Note: the PDK is modified. The flow below ran on ASAP7 with modified .lib files, in which the cells' delays, pin capacitances and power were randomly rescaled. The results are therefore not those of the original ASAP7. The other PDK files (.lef, .gds, wire RC) are unchanged.

==> src/rtl/array_4_arb_pkg.sv <==
// Shared types and default widths for the two-requester SRAM arbiter.
package array_4_arb_pkg;

  localparam int unsigned ARB_ADDR_W = 8;
  localparam int unsigned ARB_DATA_W = 8;
  localparam int unsigned ARB_MASK_W = 4;

  // Arbiter operating state: INIT clears the array, RUN serves requesters.
  typedef enum logic {
    INIT = 1'b0,
    RUN  = 1'b1
  } arb_state_e;

  // Requester index (two requesters).
  typedef logic req_idx_t;

endpackage

==> src/rtl/array_4_arbiter_if.sv <==
// Requester and SRAM-port bundle for array_4_arbiter.
// slave: arbiter view; master: requesters plus SRAM macro view.
interface array_4_arbiter_if
  import array_4_arb_pkg::*;
#(
  parameter int unsigned ADDR_W = ARB_ADDR_W,
  parameter int unsigned DATA_W = ARB_DATA_W,
  parameter int unsigned MASK_W = ARB_MASK_W
);

  logic [1:0]          req_valid;
  logic [1:0]          req_ready;
  logic [1:0]          req_write;
  logic [2*ADDR_W-1:0] req_addr;
  logic [2*MASK_W-1:0] req_wmask;
  logic [2*DATA_W-1:0] req_wdata;
  logic [1:0]          resp_valid;
  logic [DATA_W-1:0]   resp_rdata;
  logic                init_done;
  logic [ADDR_W-1:0]   mem_addr;
  logic                mem_en;
  logic                mem_wmode;
  logic [MASK_W-1:0]   mem_wmask;
  logic [DATA_W-1:0]   mem_wdata;
  logic [DATA_W-1:0]   mem_rdata;

  modport slave (
    input  req_valid, req_write, req_addr, req_wmask, req_wdata, mem_rdata,
    output req_ready, resp_valid, resp_rdata, init_done,
           mem_addr, mem_en, mem_wmode, mem_wmask, mem_wdata
  );

  modport master (
    output req_valid, req_write, req_addr, req_wmask, req_wdata, mem_rdata,
    input  req_ready, resp_valid, resp_rdata, init_done,
           mem_addr, mem_en, mem_wmode, mem_wmask, mem_wdata
  );

endinterface

==> src/rtl/array_4_arbiter_rr_arb2.sv <==
// Two-input round-robin arbiter. Grant is combinational; on contention the
// requester that was not granted last wins. Pointer tracks the last grant.
module rr_arb2
  import array_4_arb_pkg::*;
(
  input  logic       clk_i,
  input  logic       rst_ni,
  input  logic [1:0] valid_i,
  input  logic       update_i,
  output logic [1:0] grant_o
);

  req_idx_t ptr_q, ptr_d;

  // Grant selection from valids and last-granted pointer.
  always_comb begin
    grant_o = 2'b00;
    unique case (valid_i)
      2'b01:   grant_o = 2'b01;
      2'b10:   grant_o = 2'b10;
      2'b11:   grant_o = ptr_q ? 2'b01 : 2'b10;
      default: grant_o = 2'b00;
    endcase
  end

  // Pointer follows the granted index, held when nothing is granted.
  always_comb begin
    ptr_d = ptr_q;
    if (update_i && (|grant_o)) begin
      ptr_d = grant_o[1];
    end
  end

  // Pointer register.
  always_ff @(posedge clk_i or negedge rst_ni) begin
    if (!rst_ni) begin
      ptr_q <= 1'b0;
    end else begin
      ptr_q <= ptr_d;
    end
  end

endmodule

==> src/rtl/array_4_arbiter.sv <==
// Two-requester round-robin front end for a single-port masked-write SRAM.
// Read data returns one cycle after issue, tagged by resp_valid bit.
// Optional power-on clear of the whole array: define ARRAY_4_ARB_INIT_EN.
module array_4_arbiter
  import array_4_arb_pkg::*;
#(
  parameter int unsigned       ADDR_W     = ARB_ADDR_W,
  parameter int unsigned       DATA_W     = ARB_DATA_W,
  parameter int unsigned       MASK_W     = ARB_MASK_W,
  parameter logic [DATA_W-1:0] INIT_VALUE = '0
) (
  input logic              clock,
  input logic              reset_n,
  array_4_arbiter_if.slave bus
);

`ifdef ARRAY_4_ARB_INIT_EN
  localparam arb_state_e RST_STATE = INIT;
  logic [ADDR_W-1:0] cnt_q, cnt_d;
  logic              init_busy_c;
`else
  localparam arb_state_e RST_STATE = RUN;
`endif

  arb_state_e state_q, state_d;
  logic       init_done_q;
  logic [1:0] resp_valid_q, resp_valid_d;
  logic       run_c;
  logic       sel_c;
  logic [1:0] valid_c;
  logic [1:0] grant_c;

  // Requests are only visible to the arbiter once the array is usable.
  assign run_c   = (state_q == RUN) && init_done_q;
  assign valid_c = bus.req_valid & {2{run_c}};
  assign sel_c   = grant_c[1];

`ifdef ARRAY_4_ARB_INIT_EN
  // Clear writes only while out of reset so the macro sees no enable in reset.
  assign init_busy_c = (state_q == INIT) && reset_n;
`endif

  rr_arb2 u_arb (
    .clk_i    (clock),
    .rst_ni   (reset_n),
    .valid_i  (valid_c),
    .update_i (run_c),
    .grant_o  (grant_c)
  );

  // Client-facing outputs; read data is a straight pass of the macro output.
  assign bus.req_ready  = grant_c;
  assign bus.resp_valid = resp_valid_q;
  assign bus.resp_rdata = bus.mem_rdata;
  assign bus.init_done  = init_done_q;

  // Next state and SRAM port drive: granted requester by default, clear in INIT.
  always_comb begin
    state_d      = state_q;
    resp_valid_d = grant_c & ~bus.req_write;
    bus.mem_en    = |grant_c;
    bus.mem_wmode = sel_c ? bus.req_write[1] : bus.req_write[0];
    bus.mem_addr  = sel_c ? bus.req_addr[2*ADDR_W-1:ADDR_W]
                          : bus.req_addr[ADDR_W-1:0];
    bus.mem_wmask = sel_c ? bus.req_wmask[2*MASK_W-1:MASK_W]
                          : bus.req_wmask[MASK_W-1:0];
    bus.mem_wdata = (|grant_c) ? (sel_c ? bus.req_wdata[2*DATA_W-1:DATA_W]
                                        : bus.req_wdata[DATA_W-1:0])
                               : INIT_VALUE;
`ifdef ARRAY_4_ARB_INIT_EN
    cnt_d = cnt_q;
    if (init_busy_c) begin
      bus.mem_en    = 1'b1;
      bus.mem_wmode = 1'b1;
      bus.mem_wmask = '1;
      bus.mem_wdata = INIT_VALUE;
      bus.mem_addr  = cnt_q;
      cnt_d         = cnt_q + ADDR_W'(1);
      if (&cnt_q) begin
        state_d = RUN;
      end
    end
`endif
  end

  // State, done flag and one-cycle read response tag.
  always_ff @(posedge clock or negedge reset_n) begin
    if (!reset_n) begin
      state_q      <= RST_STATE;
      init_done_q  <= 1'b0;
      resp_valid_q <= 2'b00;
`ifdef ARRAY_4_ARB_INIT_EN
      cnt_q        <= '0;
`endif
    end else begin
      state_q      <= state_d;
      init_done_q  <= (state_d == RUN);
      resp_valid_q <= resp_valid_d;
`ifdef ARRAY_4_ARB_INIT_EN
      cnt_q        <= cnt_d;
`endif
    end
  end

endmodule
==> src/flat_wrapper.sv <==
// flat-port wrapper written by rule: the top's interface ports become plain ports
module array_4_arbiter_flat import array_4_arb_pkg::*;
#(
  parameter int unsigned       ADDR_W     = ARB_ADDR_W,
  parameter int unsigned       DATA_W     = ARB_DATA_W,
  parameter int unsigned       MASK_W     = ARB_MASK_W,
  parameter logic [DATA_W-1:0] INIT_VALUE = '0
)
  (clock, reset_n, bus_req_valid, bus_req_write, bus_req_addr, bus_req_wmask, bus_req_wdata, bus_mem_rdata, bus_req_ready, bus_resp_valid, bus_resp_rdata, bus_init_done, bus_mem_addr, bus_mem_en, bus_mem_wmode, bus_mem_wmask, bus_mem_wdata);
  array_4_arbiter_if #(.ADDR_W(ADDR_W), .DATA_W(DATA_W), .MASK_W(MASK_W)) bus_i ();
  input logic clock;
  input logic reset_n;
  input wire logic [$bits(bus_i.req_valid)-1:0] bus_req_valid;
  input wire logic [$bits(bus_i.req_write)-1:0] bus_req_write;
  input wire logic [$bits(bus_i.req_addr)-1:0] bus_req_addr;
  input wire logic [$bits(bus_i.req_wmask)-1:0] bus_req_wmask;
  input wire logic [$bits(bus_i.req_wdata)-1:0] bus_req_wdata;
  input wire logic [$bits(bus_i.mem_rdata)-1:0] bus_mem_rdata;
  output wire logic [$bits(bus_i.req_ready)-1:0] bus_req_ready;
  output wire logic [$bits(bus_i.resp_valid)-1:0] bus_resp_valid;
  output wire logic [$bits(bus_i.resp_rdata)-1:0] bus_resp_rdata;
  output wire logic [$bits(bus_i.init_done)-1:0] bus_init_done;
  output wire logic [$bits(bus_i.mem_addr)-1:0] bus_mem_addr;
  output wire logic [$bits(bus_i.mem_en)-1:0] bus_mem_en;
  output wire logic [$bits(bus_i.mem_wmode)-1:0] bus_mem_wmode;
  output wire logic [$bits(bus_i.mem_wmask)-1:0] bus_mem_wmask;
  output wire logic [$bits(bus_i.mem_wdata)-1:0] bus_mem_wdata;
  assign bus_i.req_valid = bus_req_valid;
  assign bus_i.req_write = bus_req_write;
  assign bus_i.req_addr = bus_req_addr;
  assign bus_i.req_wmask = bus_req_wmask;
  assign bus_i.req_wdata = bus_req_wdata;
  assign bus_i.mem_rdata = bus_mem_rdata;
  assign bus_req_ready = bus_i.req_ready;
  assign bus_resp_valid = bus_i.resp_valid;
  assign bus_resp_rdata = bus_i.resp_rdata;
  assign bus_init_done = bus_i.init_done;
  assign bus_mem_addr = bus_i.mem_addr;
  assign bus_mem_en = bus_i.mem_en;
  assign bus_mem_wmode = bus_i.mem_wmode;
  assign bus_mem_wmask = bus_i.mem_wmask;
  assign bus_mem_wdata = bus_i.mem_wdata;
  array_4_arbiter #(.ADDR_W(ADDR_W), .DATA_W(DATA_W), .MASK_W(MASK_W), .INIT_VALUE(INIT_VALUE)) u_core (.clock(clock), .reset_n(reset_n), .bus(bus_i));
endmodule
==> config.mk <==
export PLATFORM = asap7
export DESIGN_NAME = array_4_arbiter_flat
export DESIGN_NICKNAME = d
export VERILOG_FILES = /design/src/rtl/array_4_arb_pkg.sv /design/src/rtl/array_4_arbiter_if.sv /design/src/rtl/array_4_arbiter_rr_arb2.sv /design/src/rtl/array_4_arbiter.sv /design/src/flat_wrapper.sv
export SDC_FILE = /design/constraint.sdc
export NUM_CORES = 1
export LEC_CHECK = 0
export BC_NLDM_LIB_FILES = /design/modified/asap7sc7p5t_AO_RVT_FF_nldm_211120.lib /design/modified/asap7sc7p5t_INVBUF_RVT_FF_nldm_220122.lib /design/modified/asap7sc7p5t_OA_RVT_FF_nldm_211120.lib /design/modified/asap7sc7p5t_SIMPLE_RVT_FF_nldm_211120.lib /design/modified/asap7sc7p5t_SEQ_RVT_FF_nldm_220123.lib
export BUFFER_PORTS_ARGS = -buffer_cell BUFx2_ASAP7_75t_R
export CAP_MARGIN = 20
export CORE_ASPECT_RATIO = 0.7
export CORE_MARGIN = 2
export CORE_UTILIZATION = 34
export CORNER = BC
export CTS_CLUSTER_DIAMETER = 30
export DETAILED_ROUTE_END_ITERATION = 10
export GPL_TIMING_DRIVEN = 0
export PLACE_DENSITY_LB_ADDON = 0.1
export RECOVER_POWER = 25
export SLEW_MARGIN = 20
export SYNTH_ARGS = -nofsm -noshare
export SYNTH_HDL_FRONTEND = slang
export SYNTH_SLANG_ARGS = --single-unit
==> constraint.sdc <==
# times in ps, capacitances in fF
create_clock -name clock -period 190 [get_ports clock]
set_input_delay 9.5 -clock clock [delete_from_list [all_inputs] [get_ports clock]]
set_output_delay 9.5 -clock clock [all_outputs]
set_load 3 [all_outputs]
==> asap7_excerpts/config.mk <==
# Some lines of asap7/config.mk
# The design's config.mk overrides what is set with ?=.
export DONT_USE_CELLS          = *x1p*_ASAP7* *xp*_ASAP7*
export DONT_USE_CELLS          += SDF* ICG*
export PLACE_DENSITY ?= 0.60
export MIN_ROUTING_LAYER       ?= M2
export MIN_CLK_ROUTING_LAYER   ?= M4
export MAX_ROUTING_LAYER       ?= M7
==> asap7_excerpts/tech.lef <==
# Some lines of asap7/lef/asap7_tech_1x_201209.lef
LAYER M2
  TYPE ROUTING ;
  DIRECTION HORIZONTAL ;
  WIDTH 0.018 ;
  PITCH 0.045 0.036 ;
END M2
LAYER M3
  TYPE ROUTING ;
  DIRECTION VERTICAL ;
  PITCH 0.036 ;
  WIDTH 0.018 ;
END M3
LAYER M4
  TYPE ROUTING ;
  DIRECTION HORIZONTAL ;
  PITCH 0.048 ;
  WIDTH 0.024 ;
END M4
LAYER M5
  TYPE ROUTING ;
  DIRECTION VERTICAL ;
  PITCH 0.048 ;
  WIDTH 0.024 ;
END M5
LAYER M6
  TYPE ROUTING ;
  DIRECTION HORIZONTAL ;
  PITCH 0.064 ;
  WIDTH 0.032 ;
END M6
LAYER M7
  TYPE ROUTING ;
  DIRECTION VERTICAL ;
  PITCH 0.064 ;
  WIDTH 0.032 ;
  TYPE ROUTING ;
  DIRECTION VERTICAL ;
END M7
# Some lines of asap7/lef/asap7sc7p5t_28_R_1x_220121a.lef
SITE asap7sc7p5t
  CLASS CORE ;
  SIZE 0.054 BY 0.270 ;
END asap7sc7p5t
==> asap7_excerpts/setRC.tcl <==
# Some lines of asap7/setRC.tcl
# kohm/um and fF/um, for estimates until the routed wires are extracted.
set_layer_rc -layer M2 -resistance 4.62311E-02 -capacitance 1.84542E-01
set_layer_rc -layer M3 -resistance 3.63251E-02 -capacitance 1.53955E-01
set_layer_rc -layer M4 -resistance 2.03083E-02 -capacitance 1.89434E-01
set_layer_rc -layer M5 -resistance 1.93005E-02 -capacitance 1.71593E-01
set_layer_rc -layer M6 -resistance 1.18619E-02 -capacitance 1.76146E-01
set_layer_rc -layer M7 -resistance 1.25311E-02 -capacitance 1.47030E-01
set_wire_rc -signal -resistance 3.23151E-02 -capacitance 1.73323E-01
set_wire_rc -clock -resistance 5.13971E-02 -capacitance 1.44549E-01
==> asap7_excerpts/modified/cells.lib <==
/* modified .lib (not the original values) */
/* Excerpt of the modified library that the flow read. Cells: for some kinds of gate, the type with
   the most total area after synthesis of the first run. It also covers part of the worst setup path
   after layout of the first run. Some of that path's arcs have their delay table, with only the
   index points near the path's slews and loads. Of an arc's conditions, only those that set its
   delay on the path are kept. Further tables are examples, with their first few index points only.
   Units and nominal conditions, the same in each file, are given once. Everything else is left out.
   */
/* /design/modified/asap7sc7p5t_AO_RVT_FF_nldm_211120.lib (modified) */
library (asap7sc7p5t_AO_RVT_FF_nldm_211120) {
  delay_model : table_lookup;
  capacitive_load_unit (1,ff);
  leakage_power_unit : "1pW";
  time_unit : "1ps";
  voltage_unit : "1V";
  input_threshold_pct_fall : 50;
  input_threshold_pct_rise : 50;
  nom_voltage : 0.77;
  output_threshold_pct_fall : 50;
  output_threshold_pct_rise : 50;
  slew_lower_threshold_pct_fall : 10;
  slew_lower_threshold_pct_rise : 10;
  slew_upper_threshold_pct_fall : 90;
  slew_upper_threshold_pct_rise : 90;
  lu_table_template (delay_template_7x7_x1) {
    variable_1 : input_net_transition;
    variable_2 : total_output_net_capacitance;
  }
  power_lut_template (power_template_7x7_x1) {
    variable_1 : input_transition_time;
    variable_2 : total_output_net_capacitance;
  }
  cell (AO21x2_ASAP7_75t_R) {
    area : 0.10206;
    pin (Y) {
      direction : output;
      function : "(A1 * A2) + (B)";
      timing () {
        related_pin : "B";
        timing_sense : positive_unate;
        timing_type : combinational;
        when : "(!A1 * A2)";
        cell_rise (delay_template_7x7_x1) {
          index_1 ("5, 10");
          index_2 ("1.44, 2.88");
          values ( \
            "8.15752, 9.71906", \
            "9.24331, 10.8036" \
          );
        }
      }
    }
    pin (A1) {
      direction : input;
      capacitance : 0.824115;
      rise_capacitance : 0.824115;
      fall_capacitance : 0.815166;
    }
    pin (A2) {
      direction : input;
      capacitance : 0.845292;
      rise_capacitance : 0.845191;
      fall_capacitance : 0.845292;
    }
    pin (B) {
      direction : input;
      capacitance : 0.845629;
      rise_capacitance : 0.836059;
      fall_capacitance : 0.845629;
    }
  }
  cell (AO32x1_ASAP7_75t_R) {
    area : 0.11664;
    leakage_power () {
      value : 51.0611;
    }
    pin (Y) {
      direction : output;
      function : "(A1 * A2 * A3) + (B1 * B2)";
      internal_power () {
        related_pin : "B2";
        when : "(!A1 * !A2 * !A3 * B1)";
        rise_power (power_template_7x7_x1) {
          index_1 ("5, 10, 20");
          index_2 ("0.72, 1.44");
          values ( \
            "0.152249, 0.157787", \
            "0.147916, 0.153068", \
            "0.143678, 0.145556" \
          );
        }
      }
    }
    pin (A1) {
      direction : input;
      capacitance : 0.739391;
      rise_capacitance : 0.732874;
      fall_capacitance : 0.739391;
    }
    pin (A2) {
      direction : input;
      capacitance : 0.62475;
      rise_capacitance : 0.62475;
      fall_capacitance : 0.620296;
    }
    pin (A3) {
      direction : input;
      capacitance : 0.688206;
      rise_capacitance : 0.688206;
      fall_capacitance : 0.683397;
    }
    pin (B1) {
      direction : input;
      capacitance : 0.646259;
      rise_capacitance : 0.645261;
      fall_capacitance : 0.646259;
    }
    pin (B2) {
      direction : input;
      capacitance : 0.589308;
      rise_capacitance : 0.589308;
      fall_capacitance : 0.58248;
    }
  }
}
/* /design/modified/asap7sc7p5t_INVBUF_RVT_FF_nldm_220122.lib (modified) */
library (asap7sc7p5t_INVBUF_RVT_FF_nldm_211120) {
  lu_table_template (delay_template_7x7_x1) {
    variable_1 : input_net_transition;
    variable_2 : total_output_net_capacitance;
  }
  cell (BUFx2_ASAP7_75t_R) {
    area : 0.0729;
    leakage_power () {
      value : 84.3692;
    }
    pin (Y) {
      direction : output;
      function : "A";
      timing () {
        related_pin : "A";
        timing_sense : positive_unate;
        timing_type : combinational;
        cell_rise (delay_template_7x7_x1) {
          index_1 ("5, 10, 20");
          index_2 ("1.44, 2.88, 5.76, 11.52");
          values ( \
            "7.6998, 9.08748, 11.5481, 16.2041", \
            "8.625, 10.0091, 12.4713, 17.1265", \
            "10.2646, 11.6401, 14.096, 18.7505" \
          );
        }
      }
    }
    pin (A) {
      direction : input;
      capacitance : 0.721303;
      rise_capacitance : 0.721303;
      fall_capacitance : 0.720883;
    }
  }
  cell (INVx1_ASAP7_75t_R) {
    area : 0.04374;
    leakage_power () {
      value : 27.3976;
    }
    pin (Y) {
      direction : output;
      function : "!A";
    }
    pin (A) {
      direction : input;
      capacitance : 0.827296;
      rise_capacitance : 0.82725;
      fall_capacitance : 0.827296;
    }
  }
  cell (INVx3_ASAP7_75t_R) {
    area : 0.0729;
    pin (Y) {
      direction : output;
      function : "!A";
      timing () {
        related_pin : "A";
        timing_sense : negative_unate;
        timing_type : combinational;
        cell_rise (delay_template_7x7_x1) {
          index_1 ("10, 20");
          index_2 ("2.88, 5.76");
          values ( \
            "5.94001, 8.16175", \
            "7.76599, 10.6804" \
          );
        }
      }
    }
    pin (A) {
      direction : input;
      capacitance : 2.37093;
      rise_capacitance : 2.36999;
      fall_capacitance : 2.37093;
    }
  }
}
/* /design/modified/asap7sc7p5t_OA_RVT_FF_nldm_211120.lib (modified) */
library (asap7sc7p5t_OA_RVT_FF_nldm_211120) {
  lu_table_template (delay_template_7x7_x1) {
    variable_1 : input_net_transition;
    variable_2 : total_output_net_capacitance;
  }
  cell (OA21x2_ASAP7_75t_R) {
    area : 0.10206;
    leakage_power () {
      value : 97.0823;
    }
    pin (Y) {
      direction : output;
      function : "(A1 * B) + (A2 * B)";
      timing () {
        related_pin : "A1";
        timing_sense : positive_unate;
        timing_type : combinational;
        cell_rise (delay_template_7x7_x1) {
          index_1 ("5, 10");
          index_2 ("1.44, 2.88, 5.76");
          values ( \
            "17.3581, 20.1666, 24.9774", \
            "18.9801, 21.7892, 26.5962" \
          );
        }
      }
    }
    pin (A1) {
      direction : input;
      capacitance : 0.803864;
      rise_capacitance : 0.793156;
      fall_capacitance : 0.803864;
    }
    pin (A2) {
      direction : input;
      capacitance : 0.843037;
      rise_capacitance : 0.843037;
      fall_capacitance : 0.842947;
    }
    pin (B) {
      direction : input;
      capacitance : 0.827217;
      rise_capacitance : 0.827217;
      fall_capacitance : 0.818028;
    }
  }
}
/* /design/modified/asap7sc7p5t_SIMPLE_RVT_FF_nldm_211120.lib (modified) */
library (asap7sc7p5t_SIMPLE_RVT_FF_nldm_250407) {
  lu_table_template (delay_template_7x7) {
    variable_1 : input_net_transition;
    variable_2 : total_output_net_capacitance;
  }
  power_lut_template (power_template_7x7) {
    variable_1 : input_transition_time;
    variable_2 : total_output_net_capacitance;
  }
  cell (AND2x2_ASAP7_75t_R) {
    area : 0.08748;
    cell_leakage_power : 70.3699;
    leakage_power () {
      value : 70.3699;
    }
    pin (Y) {
      direction : output;
      function : "(A * B)";
      timing () {
        related_pin : "B";
        timing_sense : positive_unate;
        timing_type : combinational;
        cell_rise (delay_template_7x7) {
          index_1 ("5, 10");
          index_2 ("1.44, 2.88");
          values ( \
            "12.2242, 14.3338", \
            "13.4462, 15.5466" \
          );
        }
      }
      internal_power () {
        related_pin : "B";
        rise_power (power_template_7x7) {
          index_1 ("5, 10");
          index_2 ("1.44, 2.88, 5.76");
          values ( \
            "0.606348, 0.626596, 0.646085", \
            "0.597179, 0.614878, 0.636339" \
          );
        }
      }
    }
    pin (A) {
      direction : input;
      capacitance : 0.599459;
      rise_capacitance : 0.599459;
      fall_capacitance : 0.58749;
    }
    pin (B) {
      direction : input;
      capacitance : 0.611632;
      rise_capacitance : 0.610707;
      fall_capacitance : 0.611632;
    }
  }
  cell (NAND2x1_ASAP7_75t_R) {
    area : 0.08748;
    cell_leakage_power : 86.8971;
    leakage_power () {
      value : 86.8971;
    }
    pin (Y) {
      direction : output;
      function : "(!A) + (!B)";
      timing () {
        related_pin : "A";
        timing_sense : negative_unate;
        timing_type : combinational;
        cell_rise (delay_template_7x7) {
          index_1 ("5, 10");
          index_2 ("0.72, 1.44");
          values ( \
            "4.57541, 5.75675", \
            "5.54245, 6.73084" \
          );
        }
      }
    }
    pin (A) {
      direction : input;
      capacitance : 1.25162;
      rise_capacitance : 1.25162;
      fall_capacitance : 1.21256;
    }
    pin (B) {
      direction : input;
      capacitance : 1.25344;
      rise_capacitance : 1.25157;
      fall_capacitance : 1.25344;
    }
  }
  cell (NOR2x1_ASAP7_75t_R) {
    area : 0.08748;
    cell_leakage_power : 38.992;
    leakage_power () {
      value : 38.992;
    }
    pin (Y) {
      direction : output;
      function : "(!A * !B)";
      timing () {
        related_pin : "A";
        timing_sense : negative_unate;
        timing_type : combinational;
        cell_fall (delay_template_7x7) {
          index_1 ("20, 40, 80");
          index_2 ("2.88, 5.76, 11.52");
          values ( \
            "10.6369, 14.9357, 23.3905", \
            "13.7634, 18.8795, 27.4751", \
            "17.9533, 24.6657, 35.229" \
          );
        }
      }
    }
    pin (A) {
      direction : input;
      capacitance : 1.07855;
      rise_capacitance : 1.04222;
      fall_capacitance : 1.07855;
    }
    pin (B) {
      direction : input;
      capacitance : 1.09315;
      rise_capacitance : 1.09315;
      fall_capacitance : 1.09121;
    }
  }
  cell (OR3x2_ASAP7_75t_R) {
    area : 0.10206;
    cell_leakage_power : 76.4914;
    leakage_power () {
      value : 76.4914;
    }
    pin (Y) {
      direction : output;
      function : "(A) + (B) + (C)";
      timing () {
        related_pin : "C";
        timing_sense : positive_unate;
        timing_type : combinational;
        cell_fall (delay_template_7x7) {
          index_1 ("5, 10, 20, 40");
          index_2 ("5.76, 11.52");
          values ( \
            "18.5993, 23.1994", \
            "19.1149, 23.716", \
            "20.1023, 24.6978", \
            "21.8911, 26.5135" \
          );
        }
      }
    }
    pin (A) {
      direction : input;
      capacitance : 0.746211;
      rise_capacitance : 0.746211;
      fall_capacitance : 0.745031;
    }
    pin (B) {
      direction : input;
      capacitance : 0.698973;
      rise_capacitance : 0.685473;
      fall_capacitance : 0.698973;
    }
    pin (C) {
      direction : input;
      capacitance : 0.733485;
      rise_capacitance : 0.71862;
      fall_capacitance : 0.733485;
    }
  }
  cell (TIEHIx1_ASAP7_75t_R) {
    area : 0.04374;
    cell_leakage_power : 1.04646;
    leakage_power () {
      value : 1.04646;
    }
    pin (H) {
      direction : output;
      function : "1";
    }
  }
}
/* /design/modified/asap7sc7p5t_SEQ_RVT_FF_nldm_220123.lib (modified) */
library (asap7sc7p5t_SEQ_RVT_FF_nldm_220123) {
  lu_table_template (delay_template_7x7) {
    variable_1 : input_net_transition;
    variable_2 : total_output_net_capacitance;
  }
  power_lut_template (passive_power_template_7x1) {
    variable_1 : input_transition_time;
  }
  cell (DFFASRHQNx1_ASAP7_75t_R) {
    area : 0.37908;
    leakage_power () {
      value : 242.152;
    }
    pin (QN) {
      direction : output;
      function : "IQN";
      timing () {
        related_pin : "CLK";
        timing_sense : non_unate;
        timing_type : rising_edge;
        cell_rise (delay_template_7x7) {
          index_1 ("5, 10");
          index_2 ("2.88, 5.76");
          values ( \
            "36.5813, 44.2269", \
            "37.7884, 45.4324" \
          );
        }
      }
    }
    pin (CLK) {
      direction : input;
      capacitance : 0.508184;
      rise_capacitance : 0.508184;
      fall_capacitance : 0.507988;
      internal_power () {
        when : "(!D * !RESETN * !SETN * !QN)";
        rise_power (passive_power_template_7x1) {
          index_1 ("5, 10");
          values ( \
            "0.4683, 0.461524" \
          );
        }
      }
    }
    pin (D) {
      direction : input;
      capacitance : 0.629663;
      rise_capacitance : 0.629663;
      fall_capacitance : 0.626716;
    }
    pin (RESETN) {
      direction : input;
      capacitance : 0.810938;
      rise_capacitance : 0.810938;
      fall_capacitance : 0.808306;
    }
    pin (SETN) {
      direction : input;
      capacitance : 1.1761;
      rise_capacitance : 1.17373;
      fall_capacitance : 1.1761;
    }
    ff (IQN,IQNN) {
      clear : "!SETN";
      clocked_on : "CLK";
      next_state : "!D";
      preset : "!RESETN";
    }
  }
}
Results with the modified .lib:
== Word level (Yosys, flattened, before mapping) ==
Index checks and enable logic that the tools add are counted.
Cells by class
  add/sub/neg operators: 0
  multipliers: 0
  div/mod/pow operators: 0
  order comparisons: 0
  equality and inequality tests: 3
  shift operators: 0
  mux-type cells: 7
  bitwise operators: 3
  reductions and logical operators: 2
Operators with widths (count)
  2-to-1 mux 8 bit: 3
  one-hot mux 2 bit (3 select lines): 1
  AND 2 bit: 2
  equality test 2 bit (second input constant): 2
  2-to-1 mux 4 bit: 1
  equality test 2 x 1 -> 1 bit (second input constant): 1
  2-to-1 mux 2 bit: 1
  inverter 2 bit: 1
  OR reduction 2 bit: 1
  logical AND 1 bit: 1
  2-to-1 mux 1 bit: 1
Storage, ports and cells
  register bits after elaboration: 4
  bits in latches: 0
  memory bits (writable): 0
  bits in read-only memories: 0
  input port bits: 54
  output and inout bits: 35
  logic and storage cells: 18
  memories kept: 0

== Logic depth before layout (Yosys ltp) ==
Gate-level depths: netlist of the first run.
  depth in word-level cells: 5
  gate-level depth with buffers: 7
  depth with buffers taken out: 6

== Cells and area by module ==
From an unflattened synthesis of the first run, not the netlist that was laid out.
Second synthesis, totals
  cell total of the unflattened synthesis: 84
  area total of the unflattened synthesis: 8.588 µm²
Modules (own cells, without submodules)
  array_4_arbiter: instances 1, cells each 76, area each 7.582 µm², seq. area each 1.137 µm²
  rr_arb2: instances 1, cells each 8, area each 1.006 µm², seq. area each 0.379 µm²

== Worst setup path before layout of the first run ==
No wires, ideal clock.
  path type: reg2out
  start point: register u_core.u_arb.ptr_q
  end point: output bus_mem_addr[0]
  data arrival time: 106.6 ps
  required time: 180.5 ps
  path slack: 73.9 ps
  cell stages (with the launch flop): 7
  path buffers: 1
  path through: DFFASRHQNx1 NOR2x1 OR3x2 INVx3 BUFx6f AND2x2 AO21x2
Between the ends
  word-level cells in the longest chain between the ends: 3
RTL lines
  from (decl): RTL line array_4_arbiter_rr_arb2.sv:13  | req_idx_t ptr_q, ptr_d;
  from (signal assigned): RTL line array_4_arbiter_rr_arb2.sv:39  | ptr_q <= ptr_d;
  2-to-1 mux 2 bit: RTL line array_4_arbiter_rr_arb2.sv:21  | 2'b11: grant_o = ptr_q ? 2'b01 : 2'b10;
  one-hot mux 2 bit (3 select lines): RTL line array_4_arbiter_rr_arb2.sv:18  | unique case (valid_i)
  via bus_req_ready[1]: RTL line flat_wrapper.sv:19  | output wire logic [$bits(bus_i.req_ready)-1:0] bus_req_ready;
  2-to-1 mux 8 bit: RTL line array_4_arbiter.sv:63  | bus.mem_addr = sel_c ? bus.req_addr[2*ADDR_W-1:ADDR_W]
  to (decl): RTL line flat_wrapper.sv:23  | output wire logic [$bits(bus_i.mem_addr)-1:0] bus_mem_addr;
The timed path passes the listed nets, and every way through them passes these cells.

== Final worst setup path of the first run ==
  start point: register u_core.u_arb.ptr_q
  end point: output bus_mem_wmask[1]
Between the ends
  word-level cells in the longest chain between the ends: 3
RTL lines
  2-to-1 mux 2 bit: RTL line array_4_arbiter_rr_arb2.sv:21
  one-hot mux 2 bit (3 select lines): RTL line array_4_arbiter_rr_arb2.sv:18
  2-to-1 mux 4 bit: RTL line array_4_arbiter.sv:65  | bus.mem_wmask = sel_c ? bus.req_wmask[2*MASK_W-1:MASK_W]
  to (decl): RTL line flat_wrapper.sv:26  | output wire logic [$bits(bus_i.mem_wmask)-1:0] bus_mem_wmask;
No other way between the ends.

== Cells and area after synthesis of the first run, for the excerpt's cell types ==
Cells by type
  AND2x2: count 23, total area 2.012 µm²
  DFFASRHQNx1: count 4, total area 1.516 µm²
  AO32x1: count 8, total area 0.933 µm²
  AO21x2: count 9, total area 0.919 µm²
  BUFx2: count 11, total area 0.802 µm²
  NOR2x1: count 3, total area 0.262 µm²
  INVx1: count 5, total area 0.219 µm²
  OA21x2: count 2, total area 0.204 µm²
  OR3x2: count 1, total area 0.102 µm²
  NAND2x1: count 1, total area 0.087 µm²
  INVx3: count 1, total area 0.073 µm²
  TIEHIx1: count 1, total area 0.044 µm²
  types not in the excerpt (5): count 8, total area 0.758 µm²
  total: count 77, total area 7.932 µm²

== Slew, load and delay along the final worst setup path of the first run ==
Loads are pin plus wire capacitance. Wire resistance can move a delay away from a plain table lookup.
Launch
  path type: reg2out
  clock arrival at the launching flip-flop: 15.1 ps
Arcs
  DFFASRHQNx1: arc CLK->QN, edge in and out rise->rise, wire delay to the input 0.0 ps, input transition 4.6 ps, load capacitance 3.74 fF, cell delay 38.5 ps, output arrival 53.5 ps
  NOR2x1: arc A->Y, edge in and out rise->fall, wire delay to the input 0.5 ps, input transition 26.5 ps, load capacitance 3.47 fF, cell delay 12.5 ps, output arrival 66.5 ps
  OR3x2: arc C->Y, edge in and out fall->fall, wire delay to the input 0.3 ps, input transition 15.9 ps, load capacitance 7.09 fF, cell delay 20.4 ps, output arrival 87.3 ps
  INVx3: arc A->Y, edge in and out fall->rise, wire delay to the input 0.6 ps, input transition 15.1 ps, load capacitance 4.83 fF, cell delay 8.5 ps, output arrival 96.4 ps
  BUFx6f: arc A->Y, edge in and out rise->rise, wire delay to the input 0.2 ps, input transition 11.4 ps, load capacitance 7.16 fF, cell delay 9.0 ps, output arrival 105.6 ps
  AND2x2: arc B->Y, edge in and out rise->rise, wire delay to the input 0.8 ps, input transition 7.2 ps, load capacitance 1.04 fF, cell delay 12.1 ps, output arrival 118.5 ps
  AO21x2: arc B->Y, edge in and out rise->rise, wire delay to the input 0.1 ps, input transition 6.0 ps, load capacitance 0.73 fF, cell delay 7.6 ps, output arrival 126.2 ps
  BUFx2: arc A->Y, edge in and out rise->rise, wire delay to the input 0.0 ps, input transition 4.6 ps, load capacitance 3.32 fF, cell delay 9.2 ps, output arrival 135.5 ps
End of the path
  data arrival time: 135.9 ps
  required time: 180.5 ps
  path slack: 44.6 ps

Results with the modified .lib:
==> impl_metrics.ini, run 1 <==
[timing]
period_share_pct = 76.5
setup_ws_ps = 44.6
worstMarginPinSlew_ps = 27.6
slew_headroom_pct = 91.4
fmax_mhz = 6880
rsz0062_at_grt = false
period_needed_ps = 145
hold_ws_ps = 1.21
fin_skew_ps = 0.458
setup_tns_ps = 0
hold_viol_final = 0
setup_violations = 0
drv_slew = 0

[run]
maxCapViolations = 0

[cts]
clk_latency_ps = 15
cts-root-buf = BUFx2
cts_buffer_depth = 2
cts_sinks = 4
htreeDepth = 1
cts_inserted_buffers = 3
clk_pin_slew_ps = 5
cts_tree = done

[critical_path]
crit_path_start_kind = register
crit_path_end_kind = primary output
cp_data_required_time_ps = 181
crit_fanout = 10
r2r_cells = 4
rr_endpoint = u_core.bus.resp_valid[1]$_DFF_PN0_
cp-startpoint = u_core.u_arb.ptr_q$_DFFE_PN0P_
r2r_start = u_core.u_arb.ptr_q$_DFFE_PN0P_
crit_type = register to primary output
crit_end = bus_mem_wmask[1]
worstPathArrival_ps = 136
worst-r2r-setup-slack_ps = 84

[placed_design]
placed_cell_area_um2 = 14.8
gp_congestion = 0.529
placed_cells = 189
io_buffer_count = 80
dp_hpwl_um = 355
dp_slack_ps = 63.1

[layout]
final_common_cell = BUFx2
final_cell_area_um2 = 15.2
layout_common_cells = 97 x BUFx2, 23 x AND2x2, 9 x AO21x2
area_growth_syn_to_layout_pct = 91.5
fin_nets = 223
layout-drive-gt1-share_pct = 80.8
antennaDiodeCount = 0
instances_no_fill = 195

[global_routing]
grt_util_m2_pct = 7.41
m4_usage_pct = 6.08
grt_max_degree = 11
busiest_layer = M3
m3_usage_pct = 9.55
grt_pass1_vias = 1117
grt_pass1_wl_um = 560
grt-ovfl-total = 0
track_usage_pct = 5.61

[route]
vias = 1074
m2Wirelength_um = 104
viasPerCell = 5.51
drcViolationCount = 0
dr.pass1.iters = 3
wl_per_cell_um = 1.96
drt_wl_total_um = 382
antenna_left = 0
wl_m4_um = 68
drt_iter0_drc = 12
wl_m3_um = 140

[floorplanning]
die-area_um2 = 78.6
fp-row-count = 14
start_util_pct = 37.0
fp.dieH_um = 8.04
io_pins = 89
die_x_um = 9.77
core_um2 = 21.4

[pwr]
seqPwrFrac_pct = 20.0
ir_worst_vdd_mv = 6.35
p_sw_share_pct = 37.9
p_per_area_nw_per_um2 = 13400
p_sw_uw = 76.9
p_leak_nw = 7.85
internal_power_uw = 126
pwr-share-clk_pct = 17.2
power_frac_comb_pct = 62.7

[yosys]
syn_area_per_cell_um2 = 0.103
synthesis.area_um2 = 7.93
yosysWarnings = 1
ys_seq_area_share_pct = 19.1
ys_seq_elements = 4
synth_cell_type_count = 17
synthCells = 77

[status]
outcome = finished clean

[worst_hold_path]
hp-class = input pin to asynchronous set/reset pin
power by group through the flow:
stage	logic (mW)	registers, mW	clock network (mW)
after floorplan	0.0752	0.0404	0
after global placement	0.126	0.0408	0
after detailed placement	0.127	0.0406	0
after CTS	0.129	0.0406	0.0354
after global routing	0.132	0.0408	0.0372
final	0.127	0.0407	0.0350
how the worst min path moves through the flow:
stage / start / to / slack (ps) / cells after the start
after floorplan: reset_n / u_core.bus.init_done$_DFF_PN0_ / -4 / 0
after global placement: reset_n / u_core.bus.init_done$_DFF_PN0_ / 4 / 1
after detailed placement: reset_n / u_core.bus.resp_valid[0]$_DFF_PN0_ / 4 / 1
after CTS: reset_n / u_core.bus.init_done$_DFF_PN0_ / 0.9 / 3
after global routing: reset_n / u_core.u_arb.ptr_q$_DFFE_PN0P_ / 0.8 / 3
final: reset_n / u_core.u_arb.ptr_q$_DFFE_PN0P_ / 1 / 3
state kept, by name, indices dropped and copies added, names as in the netlist:
register	count
u_core.bus.init_done	1
u_core.bus.resp_valid	2
u_core.u_arb.ptr_q	1
synthesized netlist by cell type:
| master | instances | area, µm² |
|---|---|---|
| AO21x2 | 9 | 0.919 |
| AND3x1 | 1 | 0.0875 |
| AND2x2 | 23 | 2.01 |
| OR3x2 | 1 | 0.102 |
| INVx1 | 5 | 0.219 |
| INVx2 | 1 | 0.0583 |
| TIEHIx1 | 1 | 0.0437 |
| NAND2x1 | 1 | 0.0875 |
| AOI21x1 | 1 | 0.117 |
| NOR2x1 | 3 | 0.262 |
| BUFx6f | 1 | 0.146 |
| INVx3 | 1 | 0.0729 |
| OA21x2 | 2 | 0.204 |
| BUFx2 | 11 | 0.802 |
| DFFASRHQNx1 | 4 | 1.52 |
| AO21x1 | 4 | 0.350 |
| AO32x1 | 8 | 0.933 |
metrics by stage:
| step | power, mW | util [%] |
|---|---|---|
| floorplan | 0.116 | - |
| global placement | 0.167 | 68.8 |
| detailed placement | 0.168 | 68.8 |
| CTS | 0.205 | 70.9 |
| global route | 0.210 | 70.9 |
| finish | 0.203 | 70.9 |
layer usage:
layer	up-vias	share of wire, %
M1	428	-
M6	0	0
M5	0	18
M3	117	37
M2	476	27
M7	-	0
M4	53	18
kinds of logic (layout without fill, tap and decap cells):
logic type      after synthesis  count (layout)  share of synthesized area (%)
compound gates               24              24                           31.8
other cells                   1               5                          0.551
buf+inv                      19             105                           16.4
simple gates                 29              29                           32.2
flops                         4               4                           19.1
what timing repair did:
action                                 4_1_cts  5_1_grt
resized for setup                            0        0
hold buffers                                 3        0
setup endpoints to repair                    0        0
endpoints found under the hold margin        5        0
setup buffers                                0        0
cell type report:
cell class | instances | area [µm²]
tie cells | 5 | 0.219
well taps | 28 | 0.816
flip-flops and latches | 4 | 1.52
repair buffers | 83 | 6.05
fillers | 141 | 6.24
inverters | 7 | 0.350
multi-input cells | 53 | 5.07
clock buffers | 3 | 0.219
plain buffers | 12 | 0.948
critical path: stages, from the launching register on:
cell,delay (ps)
DFFASRHQNx1,38
NOR2x1,12
OR3x2,20
INVx3,8
BUFx6f,9
AND2x2,12
AO21x2,8
BUFx2,9
(Power assumes the default switching activity.)
==> inputs of run 2 (changes only) <==
- CORE_UTILIZATION: 34 -> 32
- clock period: 190 -> 142 ps (I/O delays scaled with it)
Results with the modified .lib:
==> impl_metrics.ini, run 2 (same netlist as run 1, synthesis figures left out) <==
[cts]
cts-root-buf = BUFx2
cts_tree = done
clk_pin_slew_ps = 4
htreeDepth = 1
cts_buffer_depth = 2
cts_sinks = 4
cts_inserted_buffers = 3
clk_latency_ps = 15

[route]
antenna_left = 0
dr.pass1.iters = 2
drcViolationCount = 0
drt_wl_total_um = 396
drt_iter0_drc = 14
wl_per_cell_um = 2.01
viasPerCell = 5.51
vias = 1086

[critical_path]
crit_path_end_kind = primary output
cp_data_required_time_ps = 135
crit_slowest_cell = DFFASRHQNx1
crit_type = register to primary output
critical_path.top_delay_family = simple AND/OR/NAND/NOR gates
path_buf_inv = 3
crit_chain = NOR2x1, OR3x2, INVx3, BUFx6f, AND2x2, AO21x2, BUFx2
crit_fanout = 10
crit_path_start_kind = register
slowest_delay_ps = 35
worstPathArrival_ps = 131

[timing]
rsz0062_at_grt = false
fmax_mhz = 7250
setup_violations = 0
worstMarginPinSlew_ps = 27.3
setup_tns_ps = 0
setup_ws_ps = 4.14
slew_headroom_pct = 91.5
drv_slew = 0
fin_skew_ps = 0.409
hold_viol_final = 0
period_share_pct = 97.1
period_needed_ps = 138

[floorplanning]
start_util_pct = 35.7
die_x_um = 9.95
fp-row-count = 14
die-area_um2 = 81.2
fp.dieH_um = 8.17
core_um2 = 22.2
io_pins = 89

[pwr]
ir_worst_vdd_mv = 8.30
finalPower_uw = 275
p_leak_nw = 7.95
p_per_area_nw_per_um2 = 17900

[global_routing]
grt-ovfl-total = 0
track_usage_pct = 5.86
grt_max_degree = 11
grt_pass1_vias = 1161
grt_pass1_wl_um = 593

[placed_design]
gp_congestion = 0.535
dp_slack_ps = 16.9
io_buffer_count = 80
placed_cell_area_um2 = 14.8
dp_hpwl_um = 365

[layout]
layout_common_cells = 98 x BUFx2, 23 x AND2x2, 9 x AO21x2
area_growth_syn_to_layout_pct = 93.6
fin_nets = 225
final_cell_area_um2 = 15.4
antennaDiodeCount = 0
largest_reg_flops = 2
utilization_pct = 69.0
final_common_cell = BUFx2
layout-drive-gt1-share_pct = 81.1

[run]
maxCapViolations = 0

[worst_hold_path]
hp-class = input pin to register

[status]
outcome = finished clean
-- run 2: changes by cell type in the layout (fill, tap and decap cells not counted) --
| cell | before | now |
|---|---|---|
| BUFx2 | 97 | 98 |
| BUFx3 | 0 | 1 |
-- run 2: layer usage --
layer	part of all wire (%)	global-route usage [%]	wire (µm)
M5	19	6.39	77
M2	24	7.92	96
M3	41	10.5	161
M4	15	4.77	60
M7	0	0	0
M6	0	0	0
-- run 2: worst paths after layout --
kind,start,endpoint,slack [ps],cells after the start
setup / recovery,u_core.u_arb.ptr_q$_DFFE_PN0P_,bus_mem_addr[3],4,7
hold / removal,bus_req_write[1],u_core.bus.resp_valid[1]$_DFF_PN0_,2,3
setup reg to reg,u_core.u_arb.ptr_q$_DFFE_PN0P_,u_core.bus.resp_valid[1]$_DFF_PN0_,40,4
hold reg to reg,u_core.u_arb.ptr_q$_DFFE_PN0P_,u_core.u_arb.ptr_q$_DFFE_PN0P_,40,2
max in group asynchronous,reset_n,u_core.bus.resp_valid[1]$_DFF_PN0_,127,4
min in group asynchronous,reset_n,u_core.bus.resp_valid[0]$_DFF_PN0_,6,4
-- run 2: where the power goes --
group / switching [mW] / internal, mW / leakage [nW]
Sequential: 0.00296 / 0.0504 / 0.569
Combinational: 0.0826 / 0.0935 / 7.25
Clock: 0.0175 / 0.0277 / 0.127
Total: 0.103 / 0.172 / 7.95
-- run 2: cell type report --
type,count,area [µm²]
well taps,28,0.816
inverters,7,0.350
plain buffers,12,0.948
multi-input cells,53,5.07
tie cells,5,0.219
clock buffers,3,0.219
repair buffers,85,6.21
flip-flops and latches,4,1.52
fillers,133,6.90
-- run 2: worst min-delay path: cells and delay by family --
kind          cells  cell delay, ps
simple gates      1               4
buf+inv           2              14
-- run 2: what timing repair did --
item	4_1_cts	5_1_grt
resized for setup	0	0
setup buffers	1	0
hold endpoints to repair	5	0
hold buffers	4	0
endpoints found under the setup margin	7	0
-- run 2: per-stage QoR --
stage          std cells  hold slack [ps]
2_1_floorplan         81            -6.25
3_3_place_gp         189             1.22
3_5_place_dp         189             1.31
4_1_cts              197             1.37
5_1_grt              197             1.51
6_report             197             1.80
==> inputs of run 3 (changes only) <==
- RECOVER_POWER: 25 -> 100
Results with the modified .lib:
==> impl_metrics.ini, run 3 (same netlist as run 1, synthesis figures left out) <==
[floorplanning]
die-area_um2 = 81.2
core_um2 = 22.2
io_pins = 89
fp-row-count = 14
die_x_um = 9.95
fp.dieH_um = 8.17
start_util_pct = 35.7

[placed_design]
gp_congestion = 0.535
dp_hpwl_um = 365
io_buffer_count = 80
placed_cells = 189

[timing]
period_needed_ps = 137
slew_headroom_pct = 91.5
worstMarginPinSlew_ps = 27.3
setup_tns_ps = 0
hold_viol_final = 0
drv_slew = 0
rsz0062_at_grt = false
fin_skew_ps = 0.409
setup_violations = 0
hold_ws_ps = 1.80
fmax_mhz = 7290
period_share_pct = 96.6

[layout]
largest_reg_flops = 2
instances_no_fill = 197
area_growth_syn_to_layout_pct = 93.4
fin_nets = 225
layout_common_cells = 99 x BUFx2, 23 x AND2x2, 9 x AO21x2
antennaDiodeCount = 0
utilization_pct = 68.9
final_common_cell = BUFx2
layout-drive-gt1-share_pct = 81.1

[route]
viasPerCell = 5.52
wl_m3_um = 161
dr.pass1.iters = 2
wl_m4_um = 60
vias = 1088
m2Wirelength_um = 96
antenna_left = 0
drt_wl_total_um = 396
drt_iter0_drc = 14
drcViolationCount = 0
wl_per_cell_um = 2.01

[critical_path]
path_buf_inv = 3
crit_chain = NOR2x1, OR3x2, INVx3, BUFx6f, AND2x2, AO21x2, BUFx2
slowest_delay_ps = 34
crit_path_end_kind = primary output
crit_fanout = 10
cp_data_required_time_ps = 135
crit_slowest_cell = DFFASRHQNx1
crit_type = register to primary output
crit_path_start_kind = register
critical_path.top_delay_family = simple AND/OR/NAND/NOR gates
worstPathArrival_ps = 130

[pwr]
ir_worst_vdd_mv = 8.29
p_per_area_nw_per_um2 = 17900
p_leak_nw = 7.93

[cts]
cts_inserted_buffers = 3
cts-root-buf = BUFx2
cts_tree = done
clk_pin_slew_ps = 4
cts_buffer_depth = 2
clk_latency_ps = 15
cts_sinks = 4
htreeDepth = 1

[global_routing]
grt_pass1_wl_um = 593
grt_pass1_vias = 1161
grt_max_degree = 11
track_usage_pct = 5.86
grt-ovfl-total = 0

[run]
maxCapViolations = 0

[worst_hold_path]
hp-class = input pin to register

[status]
outcome = finished clean
## run 3: changes by cell type in the layout (fill, tap and decap cells not counted)
cell   delta
BUFx3     -1
BUFx2     +1
## run 3: per-stage QoR
step,cell area [µm²],worst slack (ps),total power [mW]
6_report,15.3,4.81,0.274
5_1_grt,15.3,0.704,0.285
4_1_cts,15.4,4.70,0.278
3_5_place_dp,14.8,16.9,0.225
3_3_place_gp,14.8,17.3,0.223
2_1_floorplan,8.11,28.3,0.155
## run 3: path summary, 6_finish.rpt
kind / startpoint / end / slack (ps) / cells past startpoint
max in group asynchronous: reset_n / u_core.bus.resp_valid[1]$_DFF_PN0_ / 127 / 4
setup reg to reg: u_core.u_arb.ptr_q$_DFFE_PN0P_ / u_core.bus.resp_valid[1]$_DFF_PN0_ / 41 / 4
min in group asynchronous: reset_n / u_core.bus.resp_valid[0]$_DFF_PN0_ / 6 / 4
setup / recovery: u_core.u_arb.ptr_q$_DFFE_PN0P_ / bus_mem_addr[3] / 5 / 7
hold / removal: bus_req_write[1] / u_core.bus.resp_valid[1]$_DFF_PN0_ / 2 / 3
hold reg to reg: u_core.u_arb.ptr_q$_DFFE_PN0P_ / u_core.u_arb.ptr_q$_DFFE_PN0P_ / 39 / 2
## run 3: layout make-up
| cell class | count | area [µm²] |
|---|---|---|
| plain buffers | 12 | 0.948 |
| inverters | 7 | 0.350 |
| repair buffers | 85 | 6.20 |
| multi-input cells | 53 | 5.07 |
| fillers | 133 | 6.91 |
| flip-flops and latches | 4 | 1.52 |
| clock buffers | 3 | 0.219 |
| tie cells | 5 | 0.219 |
| well taps | 28 | 0.816 |
## run 3: power breakdown
part | total (mW) | leakage (nW) | internal (mW) | switching [mW]
Clock | 0.0453 | 0.127 | 0.0277 | 0.0175
Combinational | 0.175 | 7.23 | 0.0926 | 0.0826
Sequential | 0.0533 | 0.569 | 0.0504 | 0.00284
Total | 0.274 | 7.93 | 0.171 | 0.103
## run 3: worst min-delay path: stages
cell and delay, ps:
BUFx2 6, BUFx2 7, NOR2x1 4
## run 3: metal layers
| metal | GRT usage (%) | share of wire [%] | up-vias |
|---|---|---|---|
| M1 | - | - | 432 |
| M2 | 7.92 | 24 | 492 |
| M3 | 10.5 | 41 | 106 |
| M4 | 4.77 | 15 | 58 |
| M5 | 6.39 | 19 | 0 |
| M6 | 0 | 0 | 0 |
| M7 | 0 | 0 | - |
## run 3: timing repair
item / CTS / global route
resized for setup: 0 / 0
setup buffers: 1 / 0
setup endpoints to repair: 7 / 0
endpoints found under the hold margin: 5 / 0
hold buffers: 4 / 0
